File: src/rtl/gbe_mdio_pkg.sv
// Shared types and MDIO Clause-22 constants for the PHY speed poller.
package gbe_mdio_pkg;

  typedef enum logic [1:0] {
    ST_IDLE,
    ST_RD_BMSR,
    ST_RD_SPD,
    ST_UPDATE
  } state_t;

  localparam int unsigned PREAMBLE_LEN  = 32;
  localparam logic [1:0]  MDIO_ST       = 2'b01;
  localparam logic [1:0]  MDIO_OP_RD    = 2'b10;
  localparam logic [4:0]  BMSR_ADDR     = 5'h01;
  localparam int unsigned BMSR_LINK_BIT = 2;

  // Driven portion of a read frame: preamble, ST, OP, PHYAD, REGAD.
  localparam int unsigned HDR_BITS   = PREAMBLE_LEN + 14;
  localparam int unsigned FRAME_BITS = 64;

  localparam logic [1:0] SPD_10   = 2'b00;
  localparam logic [1:0] SPD_100  = 2'b01;
  localparam logic [1:0] SPD_1000 = 2'b10;

  function automatic logic [HDR_BITS-1:0] rd_header(input logic [4:0] phyad,
                                                    input logic [4:0] regad);
    return {{PREAMBLE_LEN{1'b1}}, MDIO_ST, MDIO_OP_RD, phyad, regad};
  endfunction

endpackage

File: src/rtl/gbe_phy_speed_ctrl_if.sv
// MDIO pad bundle between the management master and the PHY.
interface gbe_phy_speed_ctrl_if;
  logic mdc_o;
  logic mdio_o;
  logic mdio_oe_o;
  logic mdio_i;

  modport master (output mdc_o, output mdio_o, output mdio_oe_o, input mdio_i);
  modport slave  (input mdc_o, input mdio_o, input mdio_oe_o, output mdio_i);
endinterface

File: src/rtl/gbe_mdio_rd_frame.sv
// One Clause-22 read frame: MDC divider, header shifter and data capture.
module gbe_mdio_rd_frame
  import gbe_mdio_pkg::*;
#(
  parameter int unsigned CLK_DIV  = 20,
  parameter logic [4:0]  PHY_ADDR = 5'd0
) (
  input  logic        clk,
  input  logic        rst,
  input  logic        start,
  input  logic [4:0]  regad,
  input  logic        mdio_in,
  output logic        mdc,
  output logic        mdio_out,
  output logic        mdio_oe,
  output logic        done,
  output logic        ta_err,
  output logic [15:0] rdata
);

  localparam int unsigned DIV_W    = (CLK_DIV > 1) ? $clog2(CLK_DIV) : 1;
  localparam logic [DIV_W-1:0] DIV_LAST = DIV_W'(CLK_DIV - 1);
  localparam logic [6:0] BIT_HDR  = 7'(HDR_BITS);
  localparam logic [6:0] BIT_TA2  = 7'(HDR_BITS + 1);
  localparam logic [6:0] BIT_DATA = 7'(HDR_BITS + 2);
  localparam logic [6:0] BIT_END  = 7'(FRAME_BITS);
  localparam logic [5:0] HDR_TOP  = 6'(HDR_BITS - 1);

  logic                active;
  logic                fall_d;
  logic                ta_bad;
  logic [DIV_W-1:0]    div_cnt;
  logic [6:0]          bit_cnt;
  logic [HDR_BITS-1:0] hdr_r;
  logic [15:0]         rx_sr;

  // MDC generation, MDIO drive one clk after MDC falls, sampling on MDC rise.
  always_ff @(posedge clk or posedge rst) begin
    if (rst) begin
      active   <= 1'b0;
      fall_d   <= 1'b0;
      ta_bad   <= 1'b0;
      div_cnt  <= '0;
      bit_cnt  <= '0;
      hdr_r    <= '0;
      rx_sr    <= '0;
      mdc      <= 1'b0;
      mdio_out <= 1'b1;
      mdio_oe  <= 1'b0;
      done     <= 1'b0;
      ta_err   <= 1'b0;
      rdata    <= '0;
    end else begin
      done   <= 1'b0;
      ta_err <= 1'b0;
      fall_d <= 1'b0;
      if (start && !active) begin
        active   <= 1'b1;
        div_cnt  <= '0;
        bit_cnt  <= '0;
        mdc      <= 1'b0;
        hdr_r    <= rd_header(PHY_ADDR, regad);
        mdio_out <= 1'b1;  // first preamble bit
        mdio_oe  <= 1'b1;
        ta_bad   <= 1'b1;
      end else if (active) begin
        if (div_cnt == DIV_LAST) begin
          div_cnt <= '0;
          mdc     <= ~mdc;
          if (!mdc) begin
            if (bit_cnt == BIT_TA2) ta_bad <= mdio_in;
            if (bit_cnt >= BIT_DATA) rx_sr <= {rx_sr[14:0], mdio_in};
          end else begin
            bit_cnt <= bit_cnt + 7'd1;
            fall_d  <= 1'b1;
          end
        end else begin
          div_cnt <= div_cnt + DIV_W'(1);
        end
        if (fall_d) begin
          if (bit_cnt == BIT_END) begin
            active   <= 1'b0;
            mdio_oe  <= 1'b0;
            mdio_out <= 1'b1;
            done     <= 1'b1;
            ta_err   <= ta_bad;
            rdata    <= rx_sr;
          end else if (bit_cnt < BIT_HDR) begin
            mdio_out <= hdr_r[HDR_TOP - bit_cnt[5:0]];
          end else begin
            mdio_oe  <= 1'b0;
            mdio_out <= 1'b1;
          end
        end
      end
    end
  end

endmodule

File: src/rtl/gbe_phy_speed_ctrl.sv
// Polls the PHY over MDIO for link and resolved speed; drives speed select.
module gbe_phy_speed_ctrl
  import gbe_mdio_pkg::*;
#(
  parameter int unsigned CLK_DIV     = 20,
  parameter logic [4:0]  PHY_ADDR    = 5'd0,
  parameter logic [4:0]  SPEED_REG   = 5'h11,
  parameter int unsigned SPEED_LSB   = 14,
  parameter int unsigned POLL_PERIOD = 1000000
) (
  input  logic                        clk_i,
  input  logic                        rst_i,
  input  logic                        en_i,
  gbe_phy_speed_ctrl_if.master        mdio,
  output logic                        link_o,
  output logic [1:0]                  speed_o,
  output logic                        sel_1000m_o,
  output logic                        status_valid_o,
  output logic                        speed_change_o,
  output logic                        err_o,
  output logic                        busy_o
);

  localparam int unsigned TMR_W = (POLL_PERIOD > 1) ? $clog2(POLL_PERIOD) : 1;
  localparam logic [TMR_W-1:0] TMR_RELOAD = TMR_W'(POLL_PERIOD - 1);

  state_t      state, next_state;
  logic [TMR_W-1:0] timer;
  logic        frm_start, frm_done, frm_ta_err;
  logic [4:0]  frm_regad;
  logic [15:0] frm_rdata;
  logic [1:0]  spd_code;
  logic        spd_known;
  logic        poll_go, err_set;
  logic        pend_link, pend_link_d;
  logic [1:0]  pend_speed, pend_speed_d;
  logic        unused_rdata;

  assign spd_code     = frm_rdata[SPEED_LSB +: 2];
  assign spd_known    = (spd_code == SPD_10) || (spd_code == SPD_100) || (spd_code == SPD_1000);
  assign busy_o       = (state != ST_IDLE);
  assign unused_rdata = ^frm_rdata;

  gbe_mdio_rd_frame #(
    .CLK_DIV  (CLK_DIV),
    .PHY_ADDR (PHY_ADDR)
  ) u_frame (
    .clk      (clk_i),
    .rst      (rst_i),
    .start    (frm_start),
    .regad    (frm_regad),
    .mdio_in  (mdio.mdio_i),
    .mdc      (mdio.mdc_o),
    .mdio_out (mdio.mdio_o),
    .mdio_oe  (mdio.mdio_oe_o),
    .done     (frm_done),
    .ta_err   (frm_ta_err),
    .rdata    (frm_rdata)
  );

  // State register.
  always_ff @(posedge clk_i or posedge rst_i) begin
    if (rst_i) state <= ST_IDLE;
    else       state <= next_state;
  end

  // Poll sequencing: BMSR read, then speed read only while link is up.
  always_comb begin
    next_state   = state;
    frm_start    = 1'b0;
    frm_regad    = BMSR_ADDR;
    poll_go      = 1'b0;
    err_set      = 1'b0;
    pend_link_d  = pend_link;
    pend_speed_d = pend_speed;
    case (state)
      ST_IDLE: begin
        if (en_i && timer == '0) begin
          next_state = ST_RD_BMSR;
          frm_start  = 1'b1;
          poll_go    = 1'b1;
        end
      end
      ST_RD_BMSR: begin
        frm_regad = SPEED_REG;
        if (frm_done) begin
          if (frm_ta_err) begin
            err_set    = 1'b1;
            next_state = ST_IDLE;
          end else if (!frm_rdata[BMSR_LINK_BIT]) begin
            pend_link_d  = 1'b0;
            pend_speed_d = speed_o;
            next_state   = ST_UPDATE;
          end else begin
            frm_start  = 1'b1;
            next_state = ST_RD_SPD;
          end
        end
      end
      ST_RD_SPD: begin
        if (frm_done) begin
          if (frm_ta_err) begin
            err_set    = 1'b1;
            next_state = ST_IDLE;
          end else begin
            pend_link_d  = 1'b1;
            pend_speed_d = spd_known ? spd_code : speed_o;
            next_state   = ST_UPDATE;
          end
        end
      end
      ST_UPDATE: next_state = ST_IDLE;
      default:   next_state = ST_IDLE;
    endcase
  end

  // Poll timer: reload on poll start, count down to zero and hold.
  always_ff @(posedge clk_i or posedge rst_i) begin
    if (rst_i)              timer <= '0;
    else if (poll_go)       timer <= TMR_RELOAD;
    else if (timer != '0)   timer <= timer - TMR_W'(1);
  end

  // Result of the current poll, held until UPDATE commits it.
  always_ff @(posedge clk_i or posedge rst_i) begin
    if (rst_i) begin
      pend_link  <= 1'b0;
      pend_speed <= SPD_1000;
    end else begin
      pend_link  <= pend_link_d;
      pend_speed <= pend_speed_d;
    end
  end

  // Status outputs and single-cycle change/error pulses.
  always_ff @(posedge clk_i or posedge rst_i) begin
    if (rst_i) begin
      link_o         <= 1'b0;
      speed_o        <= SPD_1000;
      sel_1000m_o    <= 1'b1;
      status_valid_o <= 1'b0;
      speed_change_o <= 1'b0;
      err_o          <= 1'b0;
    end else begin
      err_o          <= err_set;
      speed_change_o <= 1'b0;
      if (state == ST_UPDATE) begin
        link_o         <= pend_link;
        speed_o        <= pend_speed;
        sel_1000m_o    <= (pend_speed == SPD_1000);
        status_valid_o <= 1'b1;
        speed_change_o <= (pend_link != link_o) || (pend_speed != speed_o);
      end
    end
  end

endmodule

File: src/flat_wrapper.sv
// flat-port wrapper written by rule: the top's interface ports become plain ports
module gbe_phy_speed_ctrl_flat import gbe_mdio_pkg::*;
#(
  parameter int unsigned CLK_DIV     = 20,
  parameter logic [4:0]  PHY_ADDR    = 5'd0,
  parameter logic [4:0]  SPEED_REG   = 5'h11,
  parameter int unsigned SPEED_LSB   = 14,
  parameter int unsigned POLL_PERIOD = 1000000
)
  (clk_i, rst_i, en_i, link_o, speed_o, sel_1000m_o, status_valid_o, speed_change_o, err_o, busy_o, mdio_mdc_o, mdio_mdio_o, mdio_mdio_oe_o, mdio_mdio_i);
  gbe_phy_speed_ctrl_if mdio_i ();
  input  logic clk_i;
  input  logic rst_i;
  input  logic en_i;
  output logic link_o;
  output logic [1:0] speed_o;
  output logic sel_1000m_o;
  output logic status_valid_o;
  output logic speed_change_o;
  output logic err_o;
  output logic busy_o;
  output wire logic [$bits(mdio_i.mdc_o)-1:0] mdio_mdc_o;
  output wire logic [$bits(mdio_i.mdio_o)-1:0] mdio_mdio_o;
  output wire logic [$bits(mdio_i.mdio_oe_o)-1:0] mdio_mdio_oe_o;
  input wire logic [$bits(mdio_i.mdio_i)-1:0] mdio_mdio_i;
  assign mdio_mdc_o = mdio_i.mdc_o;
  assign mdio_mdio_o = mdio_i.mdio_o;
  assign mdio_mdio_oe_o = mdio_i.mdio_oe_o;
  assign mdio_i.mdio_i = mdio_mdio_i;
  gbe_phy_speed_ctrl #(.CLK_DIV(CLK_DIV), .PHY_ADDR(PHY_ADDR), .SPEED_REG(SPEED_REG), .SPEED_LSB(SPEED_LSB), .POLL_PERIOD(POLL_PERIOD)) u_core (.clk_i(clk_i), .rst_i(rst_i), .en_i(en_i), .mdio(mdio_i), .link_o(link_o), .speed_o(speed_o), .sel_1000m_o(sel_1000m_o), .status_valid_o(status_valid_o), .speed_change_o(speed_change_o), .err_o(err_o), .busy_o(busy_o));
endmodule
File: config.mk
export PLATFORM = ihp-sg13g2
export DESIGN_NAME = gbe_phy_speed_ctrl_flat
export DESIGN_NICKNAME = d
export VERILOG_FILES = /design/src/rtl/gbe_mdio_pkg.sv /design/src/rtl/gbe_phy_speed_ctrl_if.sv /design/src/rtl/gbe_mdio_rd_frame.sv /design/src/rtl/gbe_phy_speed_ctrl.sv /design/src/flat_wrapper.sv
export SDC_FILE = /design/constraint.sdc
export NUM_CORES = 1
export LEC_CHECK = 0
export BUFFER_PORTS_ARGS = -buffer_cell sg13g2_buf_2
export CAP_MARGIN = 20
export CORE_MARGIN = 24
export CORE_UTILIZATION = 55
export CTS_CLUSTER_SIZE = 8
export DETAILED_ROUTE_END_ITERATION = 8
export GPL_TIMING_DRIVEN = 1
export HOLD_SLACK_MARGIN = 0.03
export PLACE_DENSITY = 0.85
export SLEW_MARGIN = 20
export SYNTH_ARGS = -nofsm -noshare
export SYNTH_HDL_FRONTEND = slang
export SYNTH_HIERARCHICAL = 1
export SYNTH_SLANG_ARGS = --single-unit
File: constraint.sdc
create_clock -name clk_i -period 1.7 [get_ports clk_i]
set_input_delay 0.34 -clock clk_i [delete_from_list [all_inputs] [get_ports clk_i]]
set_output_delay 0.34 -clock clk_i [all_outputs]
set_load 0.01 [all_outputs]
**Yosys cells after proc, flatten, opt, wreduce, memory -nomap -nowiden**

Index checks and enable logic that the tools add are counted.

- Output and inout bits: 11
- Input bits: 4
- Flip-flop bits (word level): 90
- Word-level logic and storage cells: 155

- Mux-type cells: 76
- Magnitude comparators: 3
- Add/subtract/negate cells: 4
- Eq/ne operators: 19
- Reductions and logical operators: 28
- Bitwise operators: 2

Operator list:

| cell | count |
|---|---|
| $mux 1 | 50 |
| $mux 20 | 2 |
| $mux 7 | 4 |
| $mux 2 | 11 |
| $logic_not 20->1 | 1 |
| $mux 5 | 4 |
| $reduce_bool 20->1 | 1 |
| $sub 20x1->20 const B | 1 |
| $reduce_bool 2->1 | 8 |
| $ne 2x2->1 const B | 5 |
| $reduce_and 3->1 | 3 |
| $eq 2x2->1 const B | 4 |
| $pmux 2 s4 | 1 |
| $reduce_and 4->1 | 2 |
| $add 7x1->7 const B | 1 |
| $eq 7x6->1 const B | 1 |
| $eq 7x7->1 const B | 1 |
| $ge 7x6->1 const B | 1 |
| $lt 6x7->1 const B | 1 |
| $lt 7x6->1 const B | 1 |
| $bmux 1 s6 | 1 |
| $reduce_and 6->1 | 1 |
| $sub 6x6->6 const A | 1 |
| $add 5x1->5 const B | 1 |
| other kinds (16) | 25 |

**Longest topological paths before layout**

Gate-level depths: netlist of run 1.

- Depth in word-level cells: 8
- Gate-level depth with buffers: 9
- Gate-level depth less buffers: 8

**Cells and area by module**

The synthesis of run 1 kept the hierarchy.

Modules (own cells, without submodules):

| module | cells each | times used | sequential area each (µm²) | area each (µm²) |
|---|---|---|---|---|
| gbe_mdio_rd_frame | 213 | 1 | 2,841.4 | 4,724.6 |
| gbe_phy_speed_ctrl | 156 | 1 | 1,567.6 | 2,835.9 |

**Worst setup path after synthesis of run 1**

OpenSTA, ideal clock, no wires.

- Kind: flip-flop to flip-flop
- From: register u_core.timer[0]
- To: register u_core.u_frame.hdr_r[4]
- Data required time: 1,578 ps
- Arrival: 1,379 ps
- Clock period less this slack: 1,501 ps
- Cell stages (with the launch flop): 9
- Path slack: 199 ps
- Buffers on the path: 2
- Library setup time: 122 ps
- Cell sequence: dfrbpq_1 > nor4_2 > and2_1 > buf_2 > nand4_1 > nand2_1 > nor2b_1 > buf_1 > mux2_1

- Word-level cells in the longest chain between the ends: 5

Ends and longest elaborated chain:

| what | line | source |
|---|---|---|
| start: declaration | gbe_phy_speed_ctrl.sv:28 | `logic [TMR_W-1:0] timer;` |
| start signal: assignment | gbe_phy_speed_ctrl.sv:121 | `else if (timer != '0) timer <= timer - TMR_W'(1);` |
| $logic_not 20->1 | gbe_phy_speed_ctrl.sv:78 | `if (en_i && timer == '0) begin` |
| $logic_and 1x1->1 | gbe_phy_speed_ctrl.sv:78 |  |
| $mux 1 | gbe_phy_speed_ctrl.sv:78 |  |
| $pmux 1 s2 | gbe_phy_speed_ctrl.sv:76 | `case (state)` |
| via u_core.frm_start | gbe_phy_speed_ctrl.sv:29 | `logic frm_start, frm_done, frm_ta_err;` |
| $logic_and 1x1->1 | gbe_mdio_rd_frame.sv:57 | `if (start && !active) begin` |
| end signal: assignment | gbe_mdio_rd_frame.sv:62 | `hdr_r <= rd_header(PHY_ADDR, regad);` |
| end: declaration | gbe_mdio_rd_frame.sv:34 | `logic [HDR_BITS-1:0] hdr_r;` |

The timed path passes the listed nets, and every way through them passes these cells.
A chain may end at the register's enable or synchronous reset.

**Worst setup path after layout of run 1**

- From: register u_core.timer[11]
- To: register u_core.u_frame.hdr_r[1]

The elaborated chain is that of the path after synthesis.

==> impl_metrics.json, run 1 <==
{
  "hpwlAfterDp_mm": 6.88,
  "power.density_nw_per_um2": 496,
  "dr_wl_metal4_um": 309,
  "skew_ns": 0.00396,
  "drc": 0,
  "hold_buffers": 0,
  "place_area_um2": 6830,
  "syn_to_final_growth_pct": 8.42,
  "die_x_um": 158,
  "critPathRequiredTime_ns": 1.92,
  "grt_pass1_vias": 2571,
  "antenna_found_initial": 0,
  "die-area_um2": 25000,
  "io_buffer_count": 14,
  "cap_violations": 0,
  "num_rows": 28,
  "avgSynthCellArea_um2": 19.5,
  "grt-ovfl-total": 0,
  "core_um2": 11600,
  "whs_ns": 0.221,
  "num_io_pins": 15,
  "cp-start-kind": "flop",
  "stdcell_area_um2": 7240,
  "end_kind": "flop",
  "track_usage_pct": 5.46,
  "clk_pin_slew_ns": 0.03,
  "power.leakage_nw": 317,
  "dr_total_vias": 2527,
  "firstDrtPassIters": 4,
  "cts_buffers": 17,
  "pre_cts_ws_ns": 0.163,
  "clock_path_buffers": 2,
  "reg2reg_slack_ns": 0.18,
  "wl_per_cell_um": 23.2,
  "max_stage_delay_ns": 0.22,
  "slew_headroom_pct": 86.0,
  "rsz0062_at_grt": "false",
  "reg2reg_from": "u_core/timer[11]",
  "clock_tree.root_cell": "buf_4",
  "hold_path.class": "input pin to flop",
  "cp-startpoint": "u_core/timer[11]",
  "via_per_inst": 6.46,
  "start_util_pct": 57.4,
  "yosysWarnings": 5,
  "wl_metal2_mm": 5.05,
  "period_minus_slack_ns": 1.52,
  "violations": "max-fanout violations",
  "fillers": 572,
  "die_y_um": 158,
  "wl_mm": 9.09,
  "clkSinkCount": 77,
  "fmax_mhz": 659,
  "min_period_over_period_pct": 89.3,
  "worstSkewPairLatency_ns": 0.33,
  "critical_path.max_fanout": 6,
  "hold_viol_final": 0,
  "drv_slew": 0,
  "routabilityCongestion": 0.445,
  "drive_gt1_share_pct": 11.8,
  "grt_pass1_wl_mm": 15.5,
  "path_cells": "nor4_2 -> and2_1 -> nand4_1 -> nand2_1 -> nor2b_1 -> buf_1 -> mux2_1",
  "tritoncts": "built",
  "setup_viol": 0,
  "arrival_ns": 1.74,
  "worstHoldStart": "mdio_mdio_i",
  "synthesis.instances": 343,
  "status": "finished, violations left",
  "first_iter_violations": 200,
  "netlist_area_um2": 6680,
  "finalPower_mw": 3.59,
  "critPathKind": "flop to flop",
  "postLayoutSetupSlackWorst_ns": 0.182,
  "crit_slowest_cell": "dfrbpq_1",
  "tightestPinTransition_ns": 0.350,
  "multiInputGateArea_um2": 2630,
  "setup_tns_ns": 0,
  "dr_wl_metal3_mm": 3.73,
  "finalNetCount": 394,
  "grt_max_degree": 17,
  "drv_fanout": 1,
  "taps": 0,
  "final-seq-area_um2": 3770,
  "detail-route-antenna-nets": 0,
  "diodes": 0,
  "htree_levels": 4,
  "peakVddDrop_v": 0.00374
}
==> stage by stage <==
step	utilization [%]	std cells
finish	62.2	391
floorplan	-	345
global placement	58.7	371
detailed placement	58.7	371
global route	62.2	391
CTS	62.2	391
==> metal layers <==
layer	global-route usage, %	part of all wire (%)
Metal2	14.5	56
Metal3	8.05	41
Metal4	0	3.4
Metal5	0	0
==> final timing paths <==
path / end / cells past startpoint
max in group asynchronous: u_core/u_frame/rx_sr[6] / 4
min in group asynchronous: u_core/u_frame/ta_err / 2
max: u_core/u_frame/hdr_r[1] / 7
min: u_core/u_frame/rx_sr[0] / 2
max reg2reg: u_core/u_frame/hdr_r[1] / 7
min reg2reg: u_core/u_frame/ta_err / 1
==> worst max-delay path: cells and delay by family, from the launching register on <==
family / cells / cell delay [ns]
and+or+nand+nor: 5 / 0.82
DFF: 1 / 0.22
muxes: 1 / 0.18
buffers and inverters: 1 / 0.17
==> cell usage in the layout (no fill, tap or decap), types with 2 or more instances in the layout <==
cell type	n
and3_1	2
nor2b_1	11
nor4_1	4
or3_1	3
a21o_1	7
a22oi_1	2
nand3_1	11
dfrbpq_1	77
buf_8	16
nor3_1	10
buf_1	21
xnor2_1	5
or2_1	3
nor2_1	30
buf_2	18
xor2_1	4
inv_1	19
nand2_1	20
nor3_2	3
or4_1	3
mux2_1	36
and2_1	10
nor4_2	5
nand4_1	10
o21ai_1	22
nand2b_1	16
a21oi_1	12
tielo	3
mux2_2	2
==> layout make-up <==
cell class	count	share of cell area, %
Sequential cell	77	52.1
Clock inverter	3	0.226
Tie cell	4	0.401
Clock buffer	17	5.41
Timing Repair Buffer	39	4.36
Multi-Input combinational cell	235	36.3
Inverter	16	1.20
==> registers in the layout, indices dropped and copies added (netlist names), 2 cells and up <==
| signal | flops |
|---|---|
| u_core/u_frame/div_cnt | 5 |
| u_core/u_frame/hdr_r | 6 |
| u_core/u_frame/bit_cnt | 7 |
| u_core/speed_o | 2 |
| u_core/pend_speed | 2 |
| u_core/timer | 20 |
| u_core/u_frame/rx_sr | 16 |
| u_core/state | 2 |
| u_core/u_frame/rdata | 3 |
==> power by group <==
part	total, mW	switching, mW	internal [mW]
Combinational	0.0364	0.0264	0.00988
Clock	1.17	0.451	0.714
Sequential	2.39	0.00206	2.39
==> what timing repair did <==
item / in CTS / in global routing
gates resized for setup: 0 / 1
setup endpoints to repair: 0 / 2
setup buffers: 0 / 0
(Power assumes the default switching activity.)
==> run 2, diff against run 1 <==
RECOVER_POWER = 50   (was default)
==> impl_metrics.json, run 2 (synthesis gave the netlist of run 1 again) <==
{
  "die_x_um": 158,
  "critPathRequiredTime_ns": 1.92,
  "io_buffer_count": 14,
  "layout_commonest_cell": "dfrbpq_1",
  "die-area_um2": 25000,
  "largest_register_ffs": 20,
  "peakVddDrop_v": 0.00374,
  "tritoncts": "built",
  "syn_to_final_growth_pct": 8.31,
  "power.density_nw_per_um2": 496,
  "num_rows": 28,
  "die_y_um": 158,
  "wl_mm": 9.09,
  "diodes": 0,
  "critPathKind": "flop to flop",
  "grt_pass1_vias": 2571,
  "worstSkewPairLatency_ns": 0.33,
  "final_cell_mix": "77 x dfrbpq_1, 36 x mux2_1, 30 x nor2_1",
  "core_um2": 11600,
  "stdcell_area_um2": 7230,
  "track_usage_pct": 5.46,
  "setup_viol": 0,
  "clock_tree.root_cell": "buf_4",
  "arrival_ns": 1.74,
  "fmax_mhz": 657,
  "cts_buffers": 17,
  "violations": "max-fanout violations",
  "clock_path_buffers": 2,
  "cp-start-kind": "flop",
  "antenna_found_initial": 0,
  "num_io_pins": 15,
  "cap_violations": 0,
  "drc": 0,
  "end_kind": "flop",
  "top_regs": "u_core/timer x20, u_core/u_frame/rx_sr x16, u_core/u_frame/bit_cnt x7",
  "tightestPinTransition_ns": 0.350,
  "dr_total_vias": 2523,
  "top_register": "u_core/timer",
  "finalPower_mw": 3.59,
  "postCtsSetupRepairBufs": 0,
  "power.leakage_nw": 318,
  "period_minus_slack_ns": 1.52,
  "status": "finished, violations left",
  "finalNetCount": 394,
  "wl_per_cell_um": 23.3,
  "critical_path.max_fanout": 6,
  "setup_tns_ns": 0,
  "clk_pin_slew_ns": 0.03,
  "start_util_pct": 57.4,
  "grt_pass1_wl_mm": 15.5,
  "hold_path.class": "input pin to flop",
  "drv_fanout": 1,
  "grt-ovfl-total": 0,
  "place_area_um2": 6830,
  "slew_headroom_pct": 86.0,
  "drive_gt1_share_pct": 10.7,
  "hpwlAfterDp_mm": 6.88,
  "taps": 0,
  "skew_ns": 0.00560,
  "rsz0062_at_grt": "false",
  "detail-route-antenna-nets": 0,
  "first_iter_violations": 205,
  "clkSinkCount": 77,
  "via_per_inst": 6.45,
  "hold_viol_final": 0,
  "htree_levels": 4,
  "firstDrtPassIters": 4,
  "drv_slew": 0,
  "routabilityCongestion": 0.445,
  "grt_max_degree": 17,
  "min_period_over_period_pct": 89.6
}
## run 2: what timing repair did
action                     CTS  global route
gates resized for setup      0             1
setup endpoints to repair    0             2
hold buffers                 0             0
## run 2: layer usage
layer   global-route usage (%)  vias up  routed length (µm)
Metal3                    8.05       65                3710
Metal1                       -     1342                   -
Metal2                    14.5     1116                5030
Metal5                       0        -                   0
Metal4                       0        0                 349
## run 2: cell type report
type                            instances  area (µm²)
Clock buffer                           17         392
Clock inverter                          3        16.3
Fill cell                             572        4400
Tie cell                                4        29.0
Inverter                               16        87.1
Multi-Input combinational cell        235        2630
Timing Repair Buffer                   39         308
Sequential cell                        77        3770
## run 2: worst paths after layout
check | startpoint | slack (ns) | cells past startpoint | to
max | u_core/timer[11] | 0.18 | 7 | u_core/u_frame/hdr_r[1]
min | mdio_mdio_i | 0.22 | 2 | u_core/u_frame/rx_sr[0]
max reg2reg | u_core/timer[11] | 0.18 | 7 | u_core/u_frame/hdr_r[1]
min reg2reg | u_core/u_frame/ta_bad | 0.27 | 1 | u_core/u_frame/ta_err
max in group asynchronous | rst_i | 0.79 | 4 | u_core/err_o
min in group asynchronous | rst_i | 0.33 | 2 | u_core/u_frame/ta_err
## run 2: power by group
group / internal [mW] / switching, mW
clock: 0.713 / 0.450
sequential: 2.39 / 0.00207
combinational: 0.00889 / 0.0264
total: 3.11 / 0.478
## run 2: critical path: stages, from the launching register on
cell      delay, ns
dfrbpq_1       0.22
nor4_2         0.17
and2_1         0.18
nand4_1        0.20
nand2_1        0.10
nor2b_1        0.18
buf_1          0.17
mux2_1         0.18
## run 2: stage by stage
| step | hold slack, ns | setup WS, ns | cells | util, % |
|---|---|---|---|---|
| global route | 0.203 | 0.0259 | 391 | 62.2 |
| CTS | 0.210 | 0.132 | 391 | 62.2 |
| detailed placement | 0.264 | 0.163 | 371 | 58.7 |
| finish | 0.222 | 0.178 | 391 | 62.2 |
| global placement | 0.261 | 0.226 | 371 | 58.7 |
| floorplan | 0.254 | 0.199 | 345 | - |
==> run 3, diff against run 2 <==
BUFFER_PORTS_ARGS = -buffer_cell sg13g2_buf_4   (was -buffer_cell sg13g2_buf_2)
==> impl_metrics.json, run 3 (synthesis gave the netlist of run 1 again) <==
{
  "setup_tns_ns": 0,
  "layout_commonest_cell": "dfrbpq_1",
  "grt-ovfl-total": 0,
  "peakVddDrop_v": 0.00431,
  "top_regs": "u_core/timer x20, u_core/u_frame/rx_sr x16, u_core/u_frame/bit_cnt x7",
  "p_sw_mw": 0.476,
  "power.leakage_nw": 315,
  "taps": 0,
  "slew_headroom_pct": 86.4,
  "hpwlAfterDp_mm": 7.02,
  "fmax_mhz": 669,
  "wl_per_cell_um": 24.1,
  "via_per_inst": 6.43,
  "path_cells": "nor4_2 -> and2_1 -> nand4_1 -> nand2_1 -> nor2b_1 -> buf_1 -> mux2_1",
  "core_um2": 11600,
  "diodes": 0,
  "antenna_found_initial": 0,
  "period_minus_slack_ns": 1.50,
  "clk_pin_slew_ns": 0.03,
  "max_stage_delay_ns": 0.22,
  "p_clk_share_pct": 32.4,
  "skew_ns": 0.00497,
  "postCtsSetupRepairBufs": 0,
  "grt_pass1_vias": 2589,
  "rsz0062_at_grt": "false",
  "cp-startpoint": "u_core/timer[11]",
  "cts_buffers": 17,
  "firstDrtPassIters": 4,
  "drc": 0,
  "critPathRequiredTime_ns": 1.91,
  "wl_mm": 9.48,
  "clock_path_buffers": 2,
  "die-area_um2": 25000,
  "worstSkewPairLatency_ns": 0.34,
  "cp.depth": 7,
  "largest_register_ffs": 20,
  "first_iter_violations": 182,
  "final_cell_mix": "77 x dfrbpq_1, 36 x mux2_1, 30 x nor2_1",
  "hold_viol_final": 0,
  "num_io_pins": 15,
  "htree_levels": 4,
  "internal_power_mw": 3.11,
  "drv_fanout": 1,
  "num_rows": 28,
  "dr_total_vias": 2533,
  "grt_max_degree": 17,
  "drv_slew": 0,
  "critical_path.max_fanout": 6,
  "die_x_um": 158,
  "tritoncts": "built",
  "routabilityCongestion": 0.446,
  "clkSinkCount": 77,
  "combPwrFrac_pct": 1.1,
  "status": "finished, violations left",
  "drive_gt1_share_pct": 10.4,
  "worstHoldStart": "mdio_mdio_i",
  "grt_pass1_wl_mm": 15.9,
  "cap_violations": 0,
  "track_usage_pct": 5.70,
  "setup_viol": 0,
  "io_buffer_count": 14,
  "swShare_pct": 13.3,
  "end_kind": "flop",
  "syn_to_final_growth_pct": 9.78,
  "critPathKind": "flop to flop",
  "crit_slowest_cell": "dfrbpq_1",
  "die_y_um": 158,
  "reg2reg_from": "u_core/timer[11]",
  "finalPower_mw": 3.59,
  "min_period_over_period_pct": 88.0,
  "violations": "max-fanout violations",
  "cpLargestDelayFamily": "simple AND/OR/NAND/NOR gates",
  "min_path_cells": 2,
  "top_register": "u_core/timer",
  "arrival_ns": 1.71,
  "start_util_pct": 57.4,
  "seq_power_share_pct": 66.6,
  "cp-start-kind": "flop",
  "clock_tree.root_cell": "buf_4",
  "power.density_nw_per_um2": 489,
  "tightestPinTransition_ns": 0.340,
  "hold_buffers": 0,
  "r2r_cells": 7,
  "path_buf_inv": 1,
  "reg2reg_slack_ns": 0.20,
  "hold_path.class": "input pin to flop",
  "finalNetCount": 397,
  "cts_resized": 0,
  "detail-route-antenna-nets": 0
}
run 3: power by group through the flow:
stage	Sequential, mW	Combinational, mW	Clock (mW)
after floorplan	2.41	0.0220	0
after global placement	2.41	0.0382	0
after detailed placement	2.41	0.0394	0
after CTS	2.39	0.0398	1.18
after global routing	2.39	0.0428	1.26
final	2.39	0.0379	1.16
run 3: metal layers:
metal | wire (µm) | track usage [%] | vias up
Metal1 | - | - | 1354
Metal2 | 5210 | 15.4 | 1122
Metal3 | 3920 | 8.27 | 57
Metal4 | 351 | 0 | 0
Metal5 | 0 | 0 | -
run 3: final cells by class:
type,instances,area [µm²]
Timing Repair Buffer,42,406
Clock inverter,3,16.3
Sequential cell,77,3770
Clock buffer,17,392
Inverter,16,87.1
Tie cell,4,29.0
Fill cell,565,4300
Multi-Input combinational cell,235,2630
run 3: path summary, 6_finish.rpt:
path / endpoint
max in group asynchronous: u_core/sel_1000m_o
worst max-delay path: u_core/u_frame/hdr_r[1]
worst min register to register: u_core/u_frame/ta_err
worst max register to register: u_core/u_frame/hdr_r[1]
min in group asynchronous: u_core/u_frame/div_cnt[2]
worst min-delay path: u_core/u_frame/rx_sr[0]
run 3: metrics by stage:
step | cells | instance area (µm²) | utilization (%) | hold WS (ns) | setup WS [ns]
final | 394 | 7330 | 63.0 | 0.211 | 0.205
after global routing | 394 | 7330 | 63.0 | 0.184 | 0.0777
after CTS | 394 | 7340 | 63.1 | 0.200 | 0.197
after detailed placement | 374 | 6930 | 59.6 | 0.263 | 0.256
after global placement | 374 | 6930 | 59.6 | 0.260 | 0.309
after floorplan | 345 | 6690 | - | 0.254 | 0.199
